<file path="config.mk">
export PLATFORM = asap7
export DESIGN_NAME = xor_share_arbiter
export DESIGN_NICKNAME = d
export VERILOG_FILES = /design/src/rtl/xor_share_arbiter_pkg.sv /design/src/rtl/xor_share_arbiter_rr_pick.sv /design/src/rtl/xor_share_arbiter.sv
export SDC_FILE = /design/constraint.sdc
export NUM_CORES = 1
export LEC_CHECK = 0
export ABC_AREA = 1
export BUFFER_PORTS_ARGS = -buffer_cell BUFx2_ASAP7_75t_R
export CAP_MARGIN = 0
export CELL_PAD_IN_SITES_DETAIL_PLACEMENT = 1
export CELL_PAD_IN_SITES_GLOBAL_PLACEMENT = 2
export CORE_UTILIZATION = 30
export CORNER = WC
export DETAILED_ROUTE_END_ITERATION = 8
export MAX_ROUTING_LAYER = M5
export PLACE_DENSITY = 0.8
export SETUP_SLACK_MARGIN = 30.0
export SLEW_MARGIN = 20
export SYNTH_ARGS = -nofsm -noshare
export SYNTH_HDL_FRONTEND = slang
export SYNTH_SLANG_ARGS = --single-unit
</file>
<file path="constraint.sdc">
# times in ps, capacitances in fF
create_clock -name CLK -period 470 [get_ports CLK]
set_input_delay 23.5 -clock CLK [delete_from_list [all_inputs] [get_ports CLK]]
set_output_delay 23.5 -clock CLK [all_outputs]
set_load 1 [all_outputs]
</file>
<file path="src/rtl/xor_share_arbiter_pkg.sv">
// Shared types and helpers for the XOR-share arbiter slice.
//   rsp_state_e : occupancy of the single-entry response register
//   rr_next     : round-robin pointer advance, wrapping at n
package xor_share_arbiter_pkg;

  typedef enum logic {
    RSP_EMPTY = 1'b0,
    RSP_FULL  = 1'b1
  } rsp_state_e;

  function automatic int unsigned rr_next(input int unsigned cur, input int unsigned n);
    return (cur + 1 == n) ? 0 : cur + 1;
  endfunction

endpackage

</file>
<file path="src/rtl/xor_share_arbiter_rr_pick.sv">
// Round-robin priority picker, reusable by any shared-resource controller.
// Scans req_i starting at ptr_i and wrapping; the first set bit wins.
//   req_i : N-wide request vector
//   ptr_i : index with highest priority this cycle
//   gnt_o : one-hot grant (zero when no request)
//   idx_o : binary index of the winner (zero when no request)
//   any_o : at least one request present
module xor_share_arbiter_rr_pick #(
  parameter int unsigned N     = 4,
  parameter int unsigned IDX_W = 2
) (
  input  logic [N-1:0]     req_i,
  input  logic [IDX_W-1:0] ptr_i,
  output logic [N-1:0]     gnt_o,
  output logic [IDX_W-1:0] idx_o,
  output logic             any_o
);

  logic [IDX_W-1:0] j;

  always_comb begin
    gnt_o = '0;
    idx_o = '0;
    any_o = 1'b0;
    j     = '0;
    for (int unsigned k = 0; k < N; k++) begin
      j = IDX_W'((32'(ptr_i) + k) % N);
      if (!any_o && req_i[j]) begin
        any_o    = 1'b1;
        gnt_o[j] = 1'b1;
        idx_o    = j;
      end
    end
  end

endmodule

</file>
<file path="src/rtl/xor_share_arbiter.sv">
// Shares one registered bitwise XOR unit between NUM_REQ requesters with
// round-robin arbitration and a single-entry, back-pressured response register.
//   CLK, RST   : clock, asynchronous active-high reset
//   REQ_VALID  : per-requester operand valid
//   REQ_A/B    : packed operands, requester i at [i*WIDTH +: WIDTH]
//   REQ_READY  : one-hot (or zero) accept
//   RSP_VALID  : result valid
//   RSP_DATA   : A ^ B of the accepted request
//   RSP_ID     : index of the requester that produced RSP_DATA
//   RSP_READY  : downstream accepts the result
//   GRANT_CNT  : accepted requests since reset, wrapping
module xor_share_arbiter
  import xor_share_arbiter_pkg::*;
#(
  parameter int unsigned NUM_REQ = 4,
  parameter int unsigned WIDTH   = 8,
  parameter int unsigned ID_W    = 2,
  parameter int unsigned CNT_W   = 16
) (
  input  logic                     CLK,
  input  logic                     RST,
  input  logic [NUM_REQ-1:0]       REQ_VALID,
  input  logic [NUM_REQ*WIDTH-1:0] REQ_A,
  input  logic [NUM_REQ*WIDTH-1:0] REQ_B,
  output logic [NUM_REQ-1:0]       REQ_READY,
  output logic                     RSP_VALID,
  output logic [WIDTH-1:0]         RSP_DATA,
  output logic [ID_W-1:0]          RSP_ID,
  input  logic                     RSP_READY,
  output logic [CNT_W-1:0]         GRANT_CNT
);

  rsp_state_e       state_q, state_d;
  logic [WIDTH-1:0] data_q, data_d;
  logic [ID_W-1:0]  id_q, id_d;
  logic [ID_W-1:0]  ptr_q, ptr_d;
  logic [CNT_W-1:0] cnt_q, cnt_d;

  logic [NUM_REQ-1:0] gnt;
  logic [ID_W-1:0]    win_idx;
  logic               win_any;
  logic               out_free;
  logic               accept;

  logic [WIDTH-1:0] a_arr [NUM_REQ];
  logic [WIDTH-1:0] b_arr [NUM_REQ];

  for (genvar g = 0; g < NUM_REQ; g++) begin : g_unpack
    assign a_arr[g] = REQ_A[g*WIDTH +: WIDTH];
    assign b_arr[g] = REQ_B[g*WIDTH +: WIDTH];
  end

  xor_share_arbiter_rr_pick #(
    .N     (NUM_REQ),
    .IDX_W (ID_W)
  ) u_rr_pick (
    .req_i (REQ_VALID),
    .ptr_i (ptr_q),
    .gnt_o (gnt),
    .idx_o (win_idx),
    .any_o (win_any)
  );

  // Gating on RST keeps REQ_READY low for the whole reset pulse, even though
  // the emptied response register would otherwise report out_free.
  assign out_free  = (state_q == RSP_EMPTY) || RSP_READY;
  assign accept    = win_any && out_free && !RST;
  assign REQ_READY = accept ? gnt : '0;

  always_comb begin
    state_d = state_q;
    data_d  = data_q;
    id_d    = id_q;
    ptr_d   = ptr_q;
    cnt_d   = cnt_q;
    if (accept) begin
      state_d = RSP_FULL;
      data_d  = a_arr[win_idx] ^ b_arr[win_idx];
      id_d    = win_idx;
      ptr_d   = ID_W'(rr_next(32'(win_idx), NUM_REQ));
      cnt_d   = cnt_q + CNT_W'(1);
    end else if (RSP_READY) begin
      state_d = RSP_EMPTY;
    end
  end

  always_ff @(posedge CLK or posedge RST) begin
    if (RST) begin
      state_q <= RSP_EMPTY;
      data_q  <= '0;
      id_q    <= '0;
      ptr_q   <= '0;
      cnt_q   <= '0;
    end else begin
      state_q <= state_d;
      data_q  <= data_d;
      id_q    <= id_d;
      ptr_q   <= ptr_d;
      cnt_q   <= cnt_d;
    end
  end

  assign RSP_VALID = (state_q == RSP_FULL);
  assign RSP_DATA  = data_q;
  assign RSP_ID    = id_q;
  assign GRANT_CNT = cnt_q;

endmodule
</file>
After elaboration in Yosys (flattened, before gate mapping)
Index checks and enable logic that the tools add are counted.
{"block": "totals", "regBits": 29, "output_inout_bits": 31, "word_cells": 79}
{"block": "classes", "add_sub_neg": 5, "order_cmp": 9, "eq_ne": 1, "mux": 38, "n_bitwise": 6, "reduce_logical": 15}
{"op": "8-bit binary-select mux with 2-bit select", "count": 2}
{"op": "8-bit 2-to-1 mux", "count": 4}
{"op": "4-bit 2-to-1 mux", "count": 5}
{"op": "16-bit by 1-bit adder with 16-bit output (second input constant)", "count": 1}
{"op": "1-bit 2-to-1 mux", "count": 14}
{"op": "2-bit by 3-bit less-than comparator with 1-bit output (second input constant)", "count": 4}
{"op": "4-bit bitwise OR", "count": 3}
{"op": "2-bit 2-to-1 mux", "count": 5}
{"op": "1-bit logical AND", "count": 9}
{"op": "1-bit binary-select mux with 2-bit select", "count": 4}
{"op": "1-bit demux with 2-bit select", "count": 4}
{"op": "2-bit by 1-bit >= comparator with 1-bit output (second input constant)", "count": 4}
{"op": "8-bit XOR", "count": 1}
{"op": "2-bit adder (second input constant)", "count": 2}
{"op": "1-bit zero test", "count": 4}
{"op": "2-bit by 1-bit adder with 3-bit output (second input constant)", "count": 1}
{"op": "3-bit == test (second input constant)", "count": 1}
{"op": "3-bit >= comparator (second input constant)", "count": 1}
{"op": "2-bit NOT with 3-bit output", "count": 1}
{"op": "2-bit by 1-bit adder with 2-bit output (second input constant)", "count": 1}
{"op": "2-bit nonzero test", "count": 1}
{"op": "1-bit logical OR", "count": 1}
{"op": "1-bit NOT", "count": 1}

Longest topological paths before layout
Gate-level depths: netlist of the first run.
{"block": "logic_depth", "depth_word": 17, "mapped_depth": 13}

Modules after synthesis
From an unflattened synthesis of the first run, not the netlist that was laid out.
{"block": "hier_totals", "cells_unflattened": 335, "hier_area_um2": 41.830}
{"mod": "xor_share_arbiter", "instances": 1, "cells_per_inst": 259, "area_per_inst_um2": 33.053}
{"mod": "xor_share_arbiter_rr_pick", "instances": 1, "cells_per_inst": 76, "area_per_inst_um2": 8.777}

Least setup slack after synthesis of the first run
Ideal clock, no wire load.
{"block": "synth_path", "path_kind": "register to register", "startpoint": "register ptr_q[0]", "endpoint": "register cnt_q[10], in the netlist GRANT_CNT[10]", "setup_ps": 34.4, "arrival_ps": 474.3, "t_required_ps": 435.6, "setup_slack_ps": -38.7, "path_stages_with_launch": 13, "path_buffers": 1, "period_less_slack_ps": 508.7, "cell_sequence": "DFFASRHQNx1 -> BUFx6f -> INVx2 -> NOR2x1 -> NOR2x1 -> INVx1 -> OAI21x1 -> INVx1 -> NAND2x2 -> AND2x4 -> INVx4 -> OR3x1 -> XOR2x2"}
{"block": "synth_via", "elab_chain_len": 14}
{"element": "start, declared", "line_no": "xor_share_arbiter.sv:36", "source": "logic [ID_W-1:0] ptr_q, ptr_d;"}
{"element": "start signal, assigned", "line_no": "xor_share_arbiter.sv:98", "source": "ptr_q <= ptr_d;"}
{"element": "parallel branches: the longest is 11 deep, another holds 2-bit by 1-bit adder with 2-bit output"}
{"element": "1-bit 2-to-1 mux *", "line_no": "xor_share_arbiter_rr_pick.sv:28", "source": "if (!any_o && req_i[j]) begin"}
{"element": "1-bit logical AND * (2 in series)", "line_no": "xor_share_arbiter.sv:67", "source": "assign accept = win_any && out_free && !RST;"}
{"element": "end signal, assigned", "line_no": "xor_share_arbiter.sv:99", "source": "cnt_q <= cnt_d;"}
{"element": "end, declared", "line_no": "xor_share_arbiter.sv:37", "source": "logic [CNT_W-1:0] cnt_q, cnt_d;"}
Mark *: on every way between the ends. The select of a mux whose other input is x is not followed.
A chain may end at the register's enable or synchronous reset.

Worst setup path in the final report of the first run
{"block": "layout_path", "startpoint": "register ptr_q[0]", "endpoint": "output REQ_READY[2]"}
{"block": "layout_via", "elab_chain_len": 15}
{"element": "parallel branches: the longest is 14 deep, another holds 2-bit by 3-bit less-than comparator with 1-bit output"}
{"element": "4-bit 2-to-1 mux *", "line_no": "xor_share_arbiter.sv:68", "source": "assign REQ_READY = accept ? gnt : '0;"}
{"element": "end, declared", "line_no": "xor_share_arbiter.sv:25", "source": "output logic [NUM_REQ-1:0] REQ_READY,"}
Marked as above.

==> impl_metrics.prom, run 1 <==
# TYPE chip_impl_metric gauge
chip_impl_metric{name="drt-pass1-iter-count",unit=""} 2
chip_impl_info{name="setup.worst_path.start_class",value="flip-flop"} 1
chip_impl_info{name="timing_worst_setup_path_type",value="flip-flop to primary output"} 1
chip_impl_metric{name="final_antenna_net_count",unit=""} 0
chip_impl_metric{name="pin_count",unit=""} 102
chip_impl_info{name="worst_hold_path.endpoint",value="RSP_DATA[3]"} 1
chip_impl_metric{name="dp_hpwl",unit="um"} 811.6
chip_impl_metric{name="area.growth.synth_to_final",unit="%"} 47.40
chip_impl_metric{name="yosys_warnings",unit=""} 1
chip_impl_metric{name="final_non_filler_cells",unit=""} 582
chip_impl_info{name="end_kind",value="primary output"} 1
chip_impl_info{name="tritoncts",value="done"} 1
chip_impl_metric{name="clkSinkCount",unit=""} 29
chip_impl_metric{name="grt_pass1_wl",unit="um"} 1611
chip_impl_metric{name="initial_core_util",unit=""} 0.3068
chip_impl_info{name="status",value="finished, violations left"} 1
chip_impl_metric{name="post_route_cells_drive_above_1_share",unit=""} 0.5201
chip_impl_metric{name="hold_depth",unit=""} 5
chip_impl_metric{name="grt_overflow_total",unit=""} 0
chip_impl_metric{name="reg2regPathDepth",unit=""} 12
chip_impl_metric{name="final_nets",unit=""} 568
chip_impl_metric{name="cts_buffers",unit=""} 5
chip_impl_metric{name="max_cap_viol_count",unit=""} 0
chip_impl_info{name="violations",value="negative setup slack"} 1
chip_impl_metric{name="relSlewSlack",unit=""} 0.3812
chip_impl_info{name="commonest_non_fill_non_tap_cell_in_the_layout",value="BUFx2"} 1
chip_impl_metric{name="pin_count_of_the_biggest_net_entering_global_routing",unit=""} 30
chip_impl_metric{name="post-route-min-period",unit="ps"} 562.2
chip_impl_metric{name="die_width",unit="um"} 13.55
chip_impl_metric{name="die_area",unit="um2"} 183.6
chip_impl_metric{name="globalRouteTotalUtil",unit=""} 0.09052
chip_impl_info{name="worstHoldStart",value="REQ_A[27]"} 1
chip_impl_metric{name="drv_slew",unit=""} 0
chip_impl_info{name="setup_repair_after_global_routing_missed_its_margin",value="yes"} 1
chip_impl_metric{name="clkSlewWorstSetupHoldPaths",unit="ps"} 32
chip_impl_metric{name="clockBufferDepth",unit=""} 2
chip_impl_metric{name="final_critical_path_setup_slack",unit="ps"} -92.19
chip_impl_metric{name="cts-htree-levels",unit=""} 2
chip_impl_metric{name="port-buffer-count",unit=""} 101
chip_impl_info{name="layout_common_cells",value="135 x BUFx2, 43 x NOR2x1, 38 x AOI21x1"} 1
chip_impl_metric{name="fp.coreArea",unit="um2"} 130.4
chip_impl_metric{name="grt_pass1_vias",unit=""} 3430
chip_impl_metric{name="syn-instance-count",unit=""} 302
chip_impl_metric{name="critPathArrivalTime",unit="ps"} 539
chip_impl_metric{name="worst_skew_pair.late_latency",unit="ps"} 78
chip_impl_metric{name="synthesis.area_per_instance",unit="um2"} 0.1325
chip_impl_metric{name="synth-async-reset-ratio",unit=""} 1.000
chip_impl_metric{name="vias",unit=""} 3191
chip_impl_metric{name="peakVddDrop",unit="V"} 0.003847
chip_impl_info{name="cts.root.buffer_cell",value="BUFx4"} 1
chip_impl_metric{name="cp.required",unit="ps"} 447
chip_impl_metric{name="vias_per_cell",unit=""} 5.483
chip_impl_metric{name="rows",unit=""} 42
chip_impl_metric{name="power.total",unit="uW"} 693.7
chip_impl_metric{name="insertedDiodeCount",unit=""} 0
chip_impl_metric{name="critical_path_peak_fanout",unit=""} 5
chip_impl_metric{name="die_height",unit="um"} 13.55
chip_impl_metric{name="worst-r2r-setup-slack",unit="ps"} -90
chip_impl_metric{name="gp_congestion",unit=""} 0.5747
chip_impl_info{name="rr_endpoint",value="GRANT_CNT[7]"} 1
chip_impl_metric{name="static-leakage-power",unit="nW"} 644.2
chip_impl_metric{name="synth_cell_type_count",unit=""} 30
chip_impl_metric{name="worst_clock_skew",unit="ps"} 4.634
chip_impl_metric{name="wire_per_inst",unit="um"} 1.691
chip_impl_metric{name="power-per-cell-area",unit="nW/um2"} 11760
chip_impl_metric{name="finalSetupViolations",unit=""} 33
chip_impl_metric{name="timing.fmax",unit="GHz"} 1.779
chip_impl_metric{name="timing.final.hold_violations",unit=""} 0
chip_impl_metric{name="synth.cell_area",unit="um2"} 40.02
chip_impl_info{name="ys.flop_type",value="DFFASRHQNx1"} 1
chip_impl_info{name="min-delay-path-class",value="input pin to flip-flop"} 1
chip_impl_metric{name="share_of_synthesized_area_occupied_by_flip_flops_and_latches",unit=""} 0.2747
chip_impl_metric{name="drt-initial-drc-count",unit=""} 33
chip_impl_metric{name="tightest_slew",unit="ps"} 198.0
chip_impl_info{name="worst_r2r_startpoint",value="ptr_q[0]"} 1
chip_impl_metric{name="layout_worst_path_cycle_share",unit=""} 1.196
chip_impl_metric{name="yosys_register_bits",unit=""} 29
chip_impl_metric{name="drc",unit=""} 0
chip_impl_metric{name="totalWireLength",unit="um"} 984
chip_impl_metric{name="place.detailed.instances",unit=""} 545
[where the power goes]
| part | internal (mW) | switching, mW | total [mW] |
|---|---|---|---|
| sequential | 0.0875 | 0.0147 | 0.102 |
| clock | 0.0229 | 0.0210 | 0.0439 |
| combinational | 0.270 | 0.277 | 0.548 |
[kinds of logic after synthesis]
| family | after synthesis | share of synthesized area |
|---|---|---|
| other | 1 | 0.001093 |
| flip-flops | 29 | 0.2747 |
| AO/OA/AOI/OAI | 80 | 0.2219 |
| XOR/XNOR | 46 | 0.1847 |
| AND/OR/NAND/NOR | 95 | 0.2313 |
| buffers and inverters | 51 | 0.08634 |
[stage by stage]
stage	setup TNS, ps	utilization	setup slack (ps)	hold WS, ps	cell area, um2
finish	-2034	0.4523	-92.19	10.83	58.99
CTS	-1866	0.4421	-97.25	1.584	57.66
global route	-2592	0.4523	-112.2	10.68	58.99
detailed placement	-738.2	0.4076	-36.61	43.62	53.16
floorplan	-373.0	-	-24.63	16.02	41.64
global placement	-547.3	0.4076	-30.17	43.30	53.16
[final cells by class]
class,instances,area (um2)
timing repair buffer,171,15.28
inverter,40,1.910
clock inverter,1,0.07290
clock buffer,7,0.7582
tie,29,1.268
sequential,29,10.99
tap,84,2.449
multi-input combinational,221,26.26
fill,909,71.44
[repair_timing]
item	CTS	global route
gates resized for setup	49	25
setup buffers	18	6
endpoints found under the setup margin	33	33
endpoints found under the hold margin	1	1
hold buffers	2	1
pin swaps	18	17
cloned	3	0
[routing by layer]
layer | track usage | part of all wire | wire length [um] | vias up
M1 | - | - | - | 1310
M2 | 0.1437 | 0.38 | 374 | 1695
M3 | 0.1405 | 0.48 | 472 | 150
M4 | 0.04306 | 0.12 | 116 | 36
M5 | 0.01108 | 0.021 | 21 | 0
M6 | - | 0 | 0 | 0
M7 | - | 0 | 0 | -
[cell usage after synthesis (all sizes together), types with 2 or more instances]
library cell / number / area, um2
NOR3: 2 / 0.3208
XNOR2: 33 / 5.293
AO21: 14 / 1.239
INV: 40 / 1.823
OR3: 5 / 0.4374
AND3: 4 / 0.3499
BUF: 11 / 1.633
DFFASRHQN: 29 / 10.99
AND2: 5 / 0.5540
OA21: 4 / 0.4082
OAI21: 24 / 2.799
XOR2: 13 / 2.100
AOI21: 38 / 4.432
NAND2: 28 / 2.741
NOR2: 45 / 3.937
NAND3: 3 / 0.6124
[registers in the layout (all words and copies together) (netlist names)]
signal / flops
RSP_VALID: 1
GRANT_CNT: 16
RSP_DATA: 8
RSP_ID: 2
ptr_q: 2
[worst max-delay path by stage]
stage	startpoint	endpoint	slack, ps	depth (start not counted)
6_report	ptr_q[0]	REQ_READY[2]	-92	10
5_1_grt	ptr_q[0]	REQ_READY[2]	-112	10
4_1_cts	ptr_q[0]	REQ_READY[2]	-97	10
3_5_place_dp	ptr_q[0]	GRANT_CNT[10]	-37	12
3_3_place_gp	ptr_q[0]	REQ_READY[1]	-30	12
2_1_floorplan	ptr_q[0]	GRANT_CNT[10]	-25	11
[worst max-delay path, cell delays in order (launching register included)]
cell and delay [ps]:
DFFASRHQNx1 114, BUFx6f 44, XNOR2x2 57, OAI21x1 32
AOI21x1 52, NAND2x2 24, AND2x4 43, BUFx12f 32
NAND2x2 15, NOR2x1 16, BUFx3 28
No activity file was read; power rests on OpenSTA's default activity.
==> inputs of run 2 (changes only) <==
--- a/config.mk
+++ b/config.mk
@@ -10,11 +10,12 @@
 export CAP_MARGIN = 0
 export CELL_PAD_IN_SITES_DETAIL_PLACEMENT = 1
 export CELL_PAD_IN_SITES_GLOBAL_PLACEMENT = 2
+export CORE_MARGIN = 2
 export CORE_UTILIZATION = 30
 export CORNER = WC
 export DETAILED_ROUTE_END_ITERATION = 8
-export MAX_ROUTING_LAYER = M5
 export PLACE_DENSITY = 0.8
+export RECOVER_POWER = 100
 export SETUP_SLACK_MARGIN = 30.0
 export SLEW_MARGIN = 20
 export SYNTH_ARGS = -nofsm -noshare
==> impl_metrics.prom, run 2 (synthesized netlist as in run 1, its figures left out) <==
# TYPE chip_impl_metric gauge
chip_impl_metric{name="rows",unit=""} 42
chip_impl_metric{name="critPathArrivalTime",unit="ps"} 542
chip_impl_metric{name="area.growth.synth_to_final",unit="%"} 49.18
chip_impl_metric{name="finalSetupViolations",unit=""} 32
chip_impl_metric{name="stdcell_area",unit="um2"} 59.71
chip_impl_metric{name="static-leakage-power",unit="nW"} 666.7
chip_impl_metric{name="clkSinkCount",unit=""} 29
chip_impl_info{name="setup_repair_after_global_routing_missed_its_margin",value="yes"} 1
chip_impl_metric{name="final_antenna_net_count",unit=""} 0
chip_impl_metric{name="die_area",unit="um2"} 241.8
chip_impl_info{name="worst_r2r_startpoint",value="ptr_q[0]"} 1
chip_impl_metric{name="insertedDiodeCount",unit=""} 0
chip_impl_info{name="end_kind",value="primary output"} 1
chip_impl_metric{name="max_cap_viol_count",unit=""} 0
chip_impl_metric{name="final.hold.worst_slack",unit="ps"} 4.197
chip_impl_info{name="status",value="finished, violations left"} 1
chip_impl_metric{name="worst_skew_pair.late_latency",unit="ps"} 77
chip_impl_metric{name="vias",unit=""} 3217
chip_impl_metric{name="relSlewSlack",unit=""} 0.3562
chip_impl_info{name="commonest_non_fill_non_tap_cell_in_the_layout",value="BUFx2"} 1
chip_impl_metric{name="final_nets",unit=""} 573
chip_impl_metric{name="peakVddDrop",unit="V"} 0.003533
chip_impl_info{name="tritoncts",value="done"} 1
chip_impl_metric{name="clkSlewWorstSetupHoldPaths",unit="ps"} 29
chip_impl_metric{name="clockBufferDepth",unit=""} 2
chip_impl_metric{name="grt_pass1_wl",unit="um"} 1731
chip_impl_metric{name="reg2regPathDepth",unit=""} 14
chip_impl_metric{name="die_height",unit="um"} 15.55
chip_impl_metric{name="post_dp_cell_area",unit="um2"} 53.17
chip_impl_info{name="critPathLaunch",value="ptr_q[0]"} 1
chip_impl_info{name="setup.worst_path.start_class",value="flip-flop"} 1
chip_impl_info{name="timing_worst_setup_path_type",value="flip-flop to primary output"} 1
chip_impl_metric{name="globalRouteTotalUtil",unit=""} 0.05545
chip_impl_metric{name="num-fill-cells",unit=""} 902
chip_impl_metric{name="cts_buffers",unit=""} 5
chip_impl_metric{name="pin_count_of_the_biggest_net_entering_global_routing",unit=""} 30
chip_impl_metric{name="critical_path_peak_fanout",unit=""} 6
chip_impl_metric{name="final_non_filler_cells",unit=""} 587
chip_impl_metric{name="cts-htree-levels",unit=""} 2
chip_impl_metric{name="port-buffer-count",unit=""} 101
chip_impl_metric{name="drt-pass1-iter-count",unit=""} 2
chip_impl_info{name="violations",value="negative setup slack"} 1
chip_impl_metric{name="cp.required",unit="ps"} 447
chip_impl_metric{name="final_critical_path_setup_slack",unit="ps"} -95.92
chip_impl_metric{name="gp_congestion",unit=""} 0.5381
chip_impl_info{name="worstHoldStart",value="RSP_READY"} 1
chip_impl_metric{name="drt-initial-drc-count",unit=""} 15
chip_impl_info{name="cts.root.buffer_cell",value="BUFx4"} 1
chip_impl_metric{name="largest_reg_flops",unit=""} 16
chip_impl_metric{name="timing.final.hold_violations",unit=""} 0
chip_impl_metric{name="pin_count",unit=""} 102
chip_impl_metric{name="vias_per_cell",unit=""} 5.480
chip_impl_metric{name="totalWireLength",unit="um"} 1113
chip_impl_info{name="min-delay-path-class",value="input pin to flip-flop"} 1
chip_impl_metric{name="tightest_slew",unit="ps"} 206.0
chip_impl_metric{name="die_width",unit="um"} 15.55
chip_impl_metric{name="power-per-cell-area",unit="nW/um2"} 11720
chip_impl_metric{name="timing.fmax",unit="GHz"} 1.767
chip_impl_info{name="rr_endpoint",value="RSP_DATA[2]"} 1
chip_impl_info{name="critical_path.endpoint",value="REQ_READY[3]"} 1
chip_impl_metric{name="place.detailed.instances",unit=""} 544
chip_impl_metric{name="hold_depth",unit=""} 4
chip_impl_metric{name="worst-r2r-setup-slack",unit="ps"} -68
chip_impl_metric{name="final_util",unit=""} 0.4599
chip_impl_metric{name="fp.coreArea",unit="um2"} 129.8
chip_impl_metric{name="grt_overflow_total",unit=""} 0
chip_impl_metric{name="drc",unit=""} 0
chip_impl_metric{name="layout_worst_path_cycle_share",unit=""} 1.204
chip_impl_info{name="layout_common_cells",value="136 x BUFx2, 42 x NOR2x1, 38 x AOI21x1"} 1
chip_impl_metric{name="post_route_cells_drive_above_1_share",unit=""} 0.5229
chip_impl_metric{name="wire_per_inst",unit="um"} 1.896
chip_impl_metric{name="worst_clock_skew",unit="ps"} 4.208
chip_impl_metric{name="initial_core_util",unit=""} 0.3083
chip_impl_metric{name="post-route-min-period",unit="ps"} 565.9
chip_impl_metric{name="dp_hpwl",unit="um"} 928.3
chip_impl_metric{name="drv_slew",unit=""} 0
chip_impl_metric{name="grt_pass1_vias",unit=""} 3307
chip_impl_metric{name="sequential_cell_area",unit="um2"} 10.99
chip_impl_metric{name="multi_input_area",unit="um2"} 26.38
[run 2: critical path, cell delays in order, from the launching register on]
cell and delay, ps:
DFFASRHQNx1 101, BUFx3 40, BUFx6f 31, NAND2x2 17, OAI21x1 27, BUFx3 38, NOR2x1 17, OAI21x1 23
NAND2x1 29, NAND2x2 21, NAND2x2 24, BUFx6f 32, AND3x1 35, BUFx3 28
[run 2: worst min path at each step]
stage | end | slack (ps)
detailed placement | RSP_VALID | 44
finish | RSP_VALID | 4
global placement | RSP_VALID | 43
global route | RSP_VALID | 6
floorplan | RSP_VALID | 16
CTS | RSP_VALID | 2
[run 2: final cells by class]
type | instances | share of cell area
tie cells | 29 | 0.02125
inverters | 40 | 0.03175
well taps | 84 | 0.04103
flip-flops and latches | 29 | 0.1841
clock buffers | 8 | 0.01221
multi-input cells | 221 | 0.4418
repair buffers | 176 | 0.2679
[run 2: where the power goes]
part           internal, mW  leakage [nW]  switching [mW]  total (mW)
logic                 0.278           589           0.280       0.558
registers            0.0876          67.0          0.0149       0.103
clock network        0.0198          11.1          0.0192      0.0390
[run 2: metrics by stage]
stage	total power [mW]	worst slack (ps)	TNS (ps)
after floorplan	0.4638	-24.63	-373.0
after global placement	0.5515	-25.60	-508.5
after detailed placement	0.5563	-37.31	-732.7
after CTS	0.6759	-100.0	-1607
after global routing	0.7336	-117.4	-2248
final	0.6997	-95.92	-1650
[run 2: layer usage]
layer  GRT usage  routed length [um]
M5       0.01183                  34
M3        0.1053                 496
M7             0                   0
M4       0.05418                 192
M2        0.1018                 390
M6             0                   0
[run 2: repair_timing]
action	4_1_cts	5_1_grt
cloned	1	1
endpoints found under the setup margin	33	33
pin swaps	19	13
hold buffers	2	0
setup buffers	22	11
hold endpoints to repair	1	0
gates resized for setup	48	23
==> inputs of run 3 (changes only) <==
--- a/config.mk
+++ b/config.mk
@@ -17,6 +17,7 @@
 export PLACE_DENSITY = 0.8
 export RECOVER_POWER = 100
 export SETUP_SLACK_MARGIN = 30.0
+export SKIP_LAST_GASP = 1
 export SLEW_MARGIN = 20
 export SYNTH_ARGS = -nofsm -noshare
 export SYNTH_HDL_FRONTEND = slang
==> impl_metrics.prom, run 3 (synthesized netlist as in run 1, its figures left out) <==
# TYPE chip_impl_metric gauge
chip_impl_metric{name="die_height",unit="um"} 15.55
chip_impl_metric{name="worst-r2r-setup-slack",unit="ps"} -68
chip_impl_metric{name="dp_hpwl",unit="um"} 928.3
chip_impl_info{name="end_kind",value="primary output"} 1
chip_impl_metric{name="final_util",unit=""} 0.4578
chip_impl_info{name="cts.root.buffer_cell",value="BUFx4"} 1
chip_impl_metric{name="final_non_filler_cells",unit=""} 586
chip_impl_metric{name="power.sequential.fraction",unit=""} 0.148
chip_impl_info{name="worstHoldStart",value="RSP_READY"} 1
chip_impl_info{name="min-delay-path-class",value="input pin to flip-flop"} 1
chip_impl_metric{name="grt_pass1_wl",unit="um"} 1727
chip_impl_metric{name="power.total",unit="uW"} 692.5
chip_impl_metric{name="post_dp_cell_area",unit="um2"} 53.17
chip_impl_metric{name="insertedDiodeCount",unit=""} 0
chip_impl_info{name="layout_common_cells",value="139 x BUFx2, 41 x NOR2x1, 38 x AOI21x1"} 1
chip_impl_metric{name="fp.coreArea",unit="um2"} 129.8
chip_impl_metric{name="post_route_cells_drive_above_1_share",unit=""} 0.5239
chip_impl_metric{name="max_cap_viol_count",unit=""} 0
chip_impl_metric{name="drv_slew",unit=""} 0
chip_impl_metric{name="initial_core_util",unit=""} 0.3083
chip_impl_metric{name="relSlewSlack",unit=""} 0.3663
chip_impl_metric{name="finalSetupViolations",unit=""} 32
chip_impl_metric{name="cts-htree-levels",unit=""} 2
chip_impl_metric{name="final_antenna_net_count",unit=""} 0
chip_impl_info{name="commonest_non_fill_non_tap_cell_in_the_layout",value="BUFx2"} 1
chip_impl_info{name="violations",value="negative setup slack"} 1
chip_impl_metric{name="timing.final.hold_violations",unit=""} 0
chip_impl_metric{name="static-leakage-power",unit="nW"} 658.0
chip_impl_info{name="worst_hold_path.endpoint",value="RSP_VALID"} 1
chip_impl_metric{name="final_critical_path_setup_slack",unit="ps"} -96.10
chip_impl_metric{name="grt_overflow_total",unit=""} 0
chip_impl_metric{name="worst_clock_skew",unit="ps"} 4.338
chip_impl_metric{name="cp.required",unit="ps"} 447
chip_impl_metric{name="vias_per_cell",unit=""} 5.433
chip_impl_metric{name="gp_congestion",unit=""} 0.5381
chip_impl_metric{name="clockBufferDepth",unit=""} 2
chip_impl_metric{name="totalWireLength",unit="um"} 1111
chip_impl_metric{name="comb_power_share",unit=""} 0.796
chip_impl_metric{name="critical_path_peak_fanout",unit=""} 6
chip_impl_metric{name="die_area",unit="um2"} 241.8
chip_impl_info{name="timing_worst_setup_path_type",value="flip-flop to primary output"} 1
chip_impl_metric{name="stdcell_area",unit="um2"} 59.43
chip_impl_metric{name="placement.setup.worst_slack",unit="ps"} -37.31
chip_impl_info{name="worst_r2r_startpoint",value="ptr_q[0]"} 1
chip_impl_metric{name="pin_count_of_the_biggest_net_entering_global_routing",unit=""} 30
chip_impl_metric{name="power.switching",unit="uW"} 312.7
chip_impl_metric{name="peakVddDrop",unit="V"} 0.003523
chip_impl_info{name="status",value="finished, violations left"} 1
chip_impl_metric{name="power-per-cell-area",unit="nW/um2"} 11650
chip_impl_metric{name="reg2regPathDepth",unit=""} 14
chip_impl_metric{name="largest_reg_flops",unit=""} 16
chip_impl_metric{name="drt-initial-drc-count",unit=""} 19
chip_impl_metric{name="grt_pass1_vias",unit=""} 3283
chip_impl_metric{name="drc",unit=""} 0
chip_impl_metric{name="rows",unit=""} 42
chip_impl_metric{name="globalRouteTotalUtil",unit=""} 0.05542
chip_impl_metric{name="clkSinkCount",unit=""} 29
chip_impl_metric{name="wire_per_inst",unit="um"} 1.896
chip_impl_metric{name="place.detailed.instances",unit=""} 544
chip_impl_metric{name="pin_count",unit=""} 102
chip_impl_info{name="rr_endpoint",value="RSP_DATA[2]"} 1
chip_impl_metric{name="port-buffer-count",unit=""} 101
chip_impl_info{name="tritoncts",value="done"} 1
chip_impl_metric{name="clkSlewWorstSetupHoldPaths",unit="ps"} 29
chip_impl_metric{name="power.share.clock",unit=""} 0.056
chip_impl_metric{name="power.switching_fraction",unit=""} 0.4516
chip_impl_metric{name="vias",unit=""} 3184
chip_impl_metric{name="critPathArrivalTime",unit="ps"} 543
chip_impl_metric{name="hold_depth",unit=""} 4
chip_impl_metric{name="timing.fmax",unit="GHz"} 1.766
chip_impl_info{name="setup_repair_after_global_routing_missed_its_margin",value="yes"} 1
chip_impl_metric{name="worst_skew_pair.late_latency",unit="ps"} 77
chip_impl_metric{name="drt-pass1-iter-count",unit=""} 2
chip_impl_metric{name="final.hold.worst_slack",unit="ps"} 3.100
chip_impl_metric{name="final_nets",unit=""} 572
chip_impl_metric{name="totalNegativeSetupSlack",unit="ps"} -1686
chip_impl_metric{name="die_width",unit="um"} 15.55
chip_impl_metric{name="area.growth.synth_to_final",unit="%"} 48.49
chip_impl_metric{name="post-route-min-period",unit="ps"} 566.1
chip_impl_metric{name="internal_power",unit="uW"} 379.1
chip_impl_info{name="setup.worst_path.start_class",value="flip-flop"} 1
chip_impl_metric{name="tightest_slew",unit="ps"} 202.8
chip_impl_metric{name="layout_worst_path_cycle_share",unit=""} 1.204
chip_impl_metric{name="cts_buffers",unit=""} 5
==> run 3: cell count changes in the layout (fill, tap and decap cells not counted), sizes merged <==
cell,before,now
BUF,184,183
==> run 3: layout make-up <==
class                   instances  area [um2]
repair buffers                175       15.66
well taps                      84       2.449
flip-flops and latches         29       10.99
fillers                       908       70.39
inverters                      40       1.895
multi-input cells             221       26.43
clock buffers                   8      0.7290
tie cells                      29       1.268
==> run 3: repair_timing <==
| item | 4_1_cts | 5_1_grt |
|---|---|---|
| endpoints found under the hold margin | 1 | 0 |
| setup endpoints to repair | 33 | 33 |
| resized for setup | 42 | 18 |
| pin swaps | 19 | 11 |
| hold buffers | 2 | 0 |
| setup buffers | 22 | 10 |
| gates cloned | 1 | 1 |
==> run 3: metal layers <==
layer,global-route usage,routed length (um)
M7,0,0
M2,0.1014,391
M5,0.01183,32
M6,0,0
M3,0.1056,493
M4,0.05418,193
==> run 3: power groups by stage <==
stage                     Clock [mW]  Sequential [mW]  Combinational (mW)
after floorplan                    0            0.102               0.362
after detailed placement           0            0.104               0.452
after global routing          0.0419            0.104               0.580
final                         0.0389            0.102               0.551
after global placement             0            0.104               0.448
after CTS                     0.0397            0.103               0.529
==> run 3: worst max path at each step <==
stage                          to  cells past startpoint      from
finish               REQ_READY[3]                     13  ptr_q[0]
floorplan           GRANT_CNT[10]                     11  ptr_q[0]
global route         REQ_READY[3]                     13  ptr_q[0]
global placement     REQ_READY[1]                     11  ptr_q[0]
detailed placement    RSP_DATA[7]                     14  ptr_q[0]
CTS                  REQ_READY[3]                     13  ptr_q[0]
==> run 3: critical path, cell delays in order, from the launching register on <==
cell         delay, ps
DFFASRHQNx1        101
BUFx3               40
BUFx6f              31
NAND2x2             17
OAI21x1             27
BUFx3               38
NOR2x1              17
OAI21x1             22
NAND2x1             29
NAND2x2             21
NAND2x2             24
BUFx6f              32
AND3x1              35
BUFx3               28
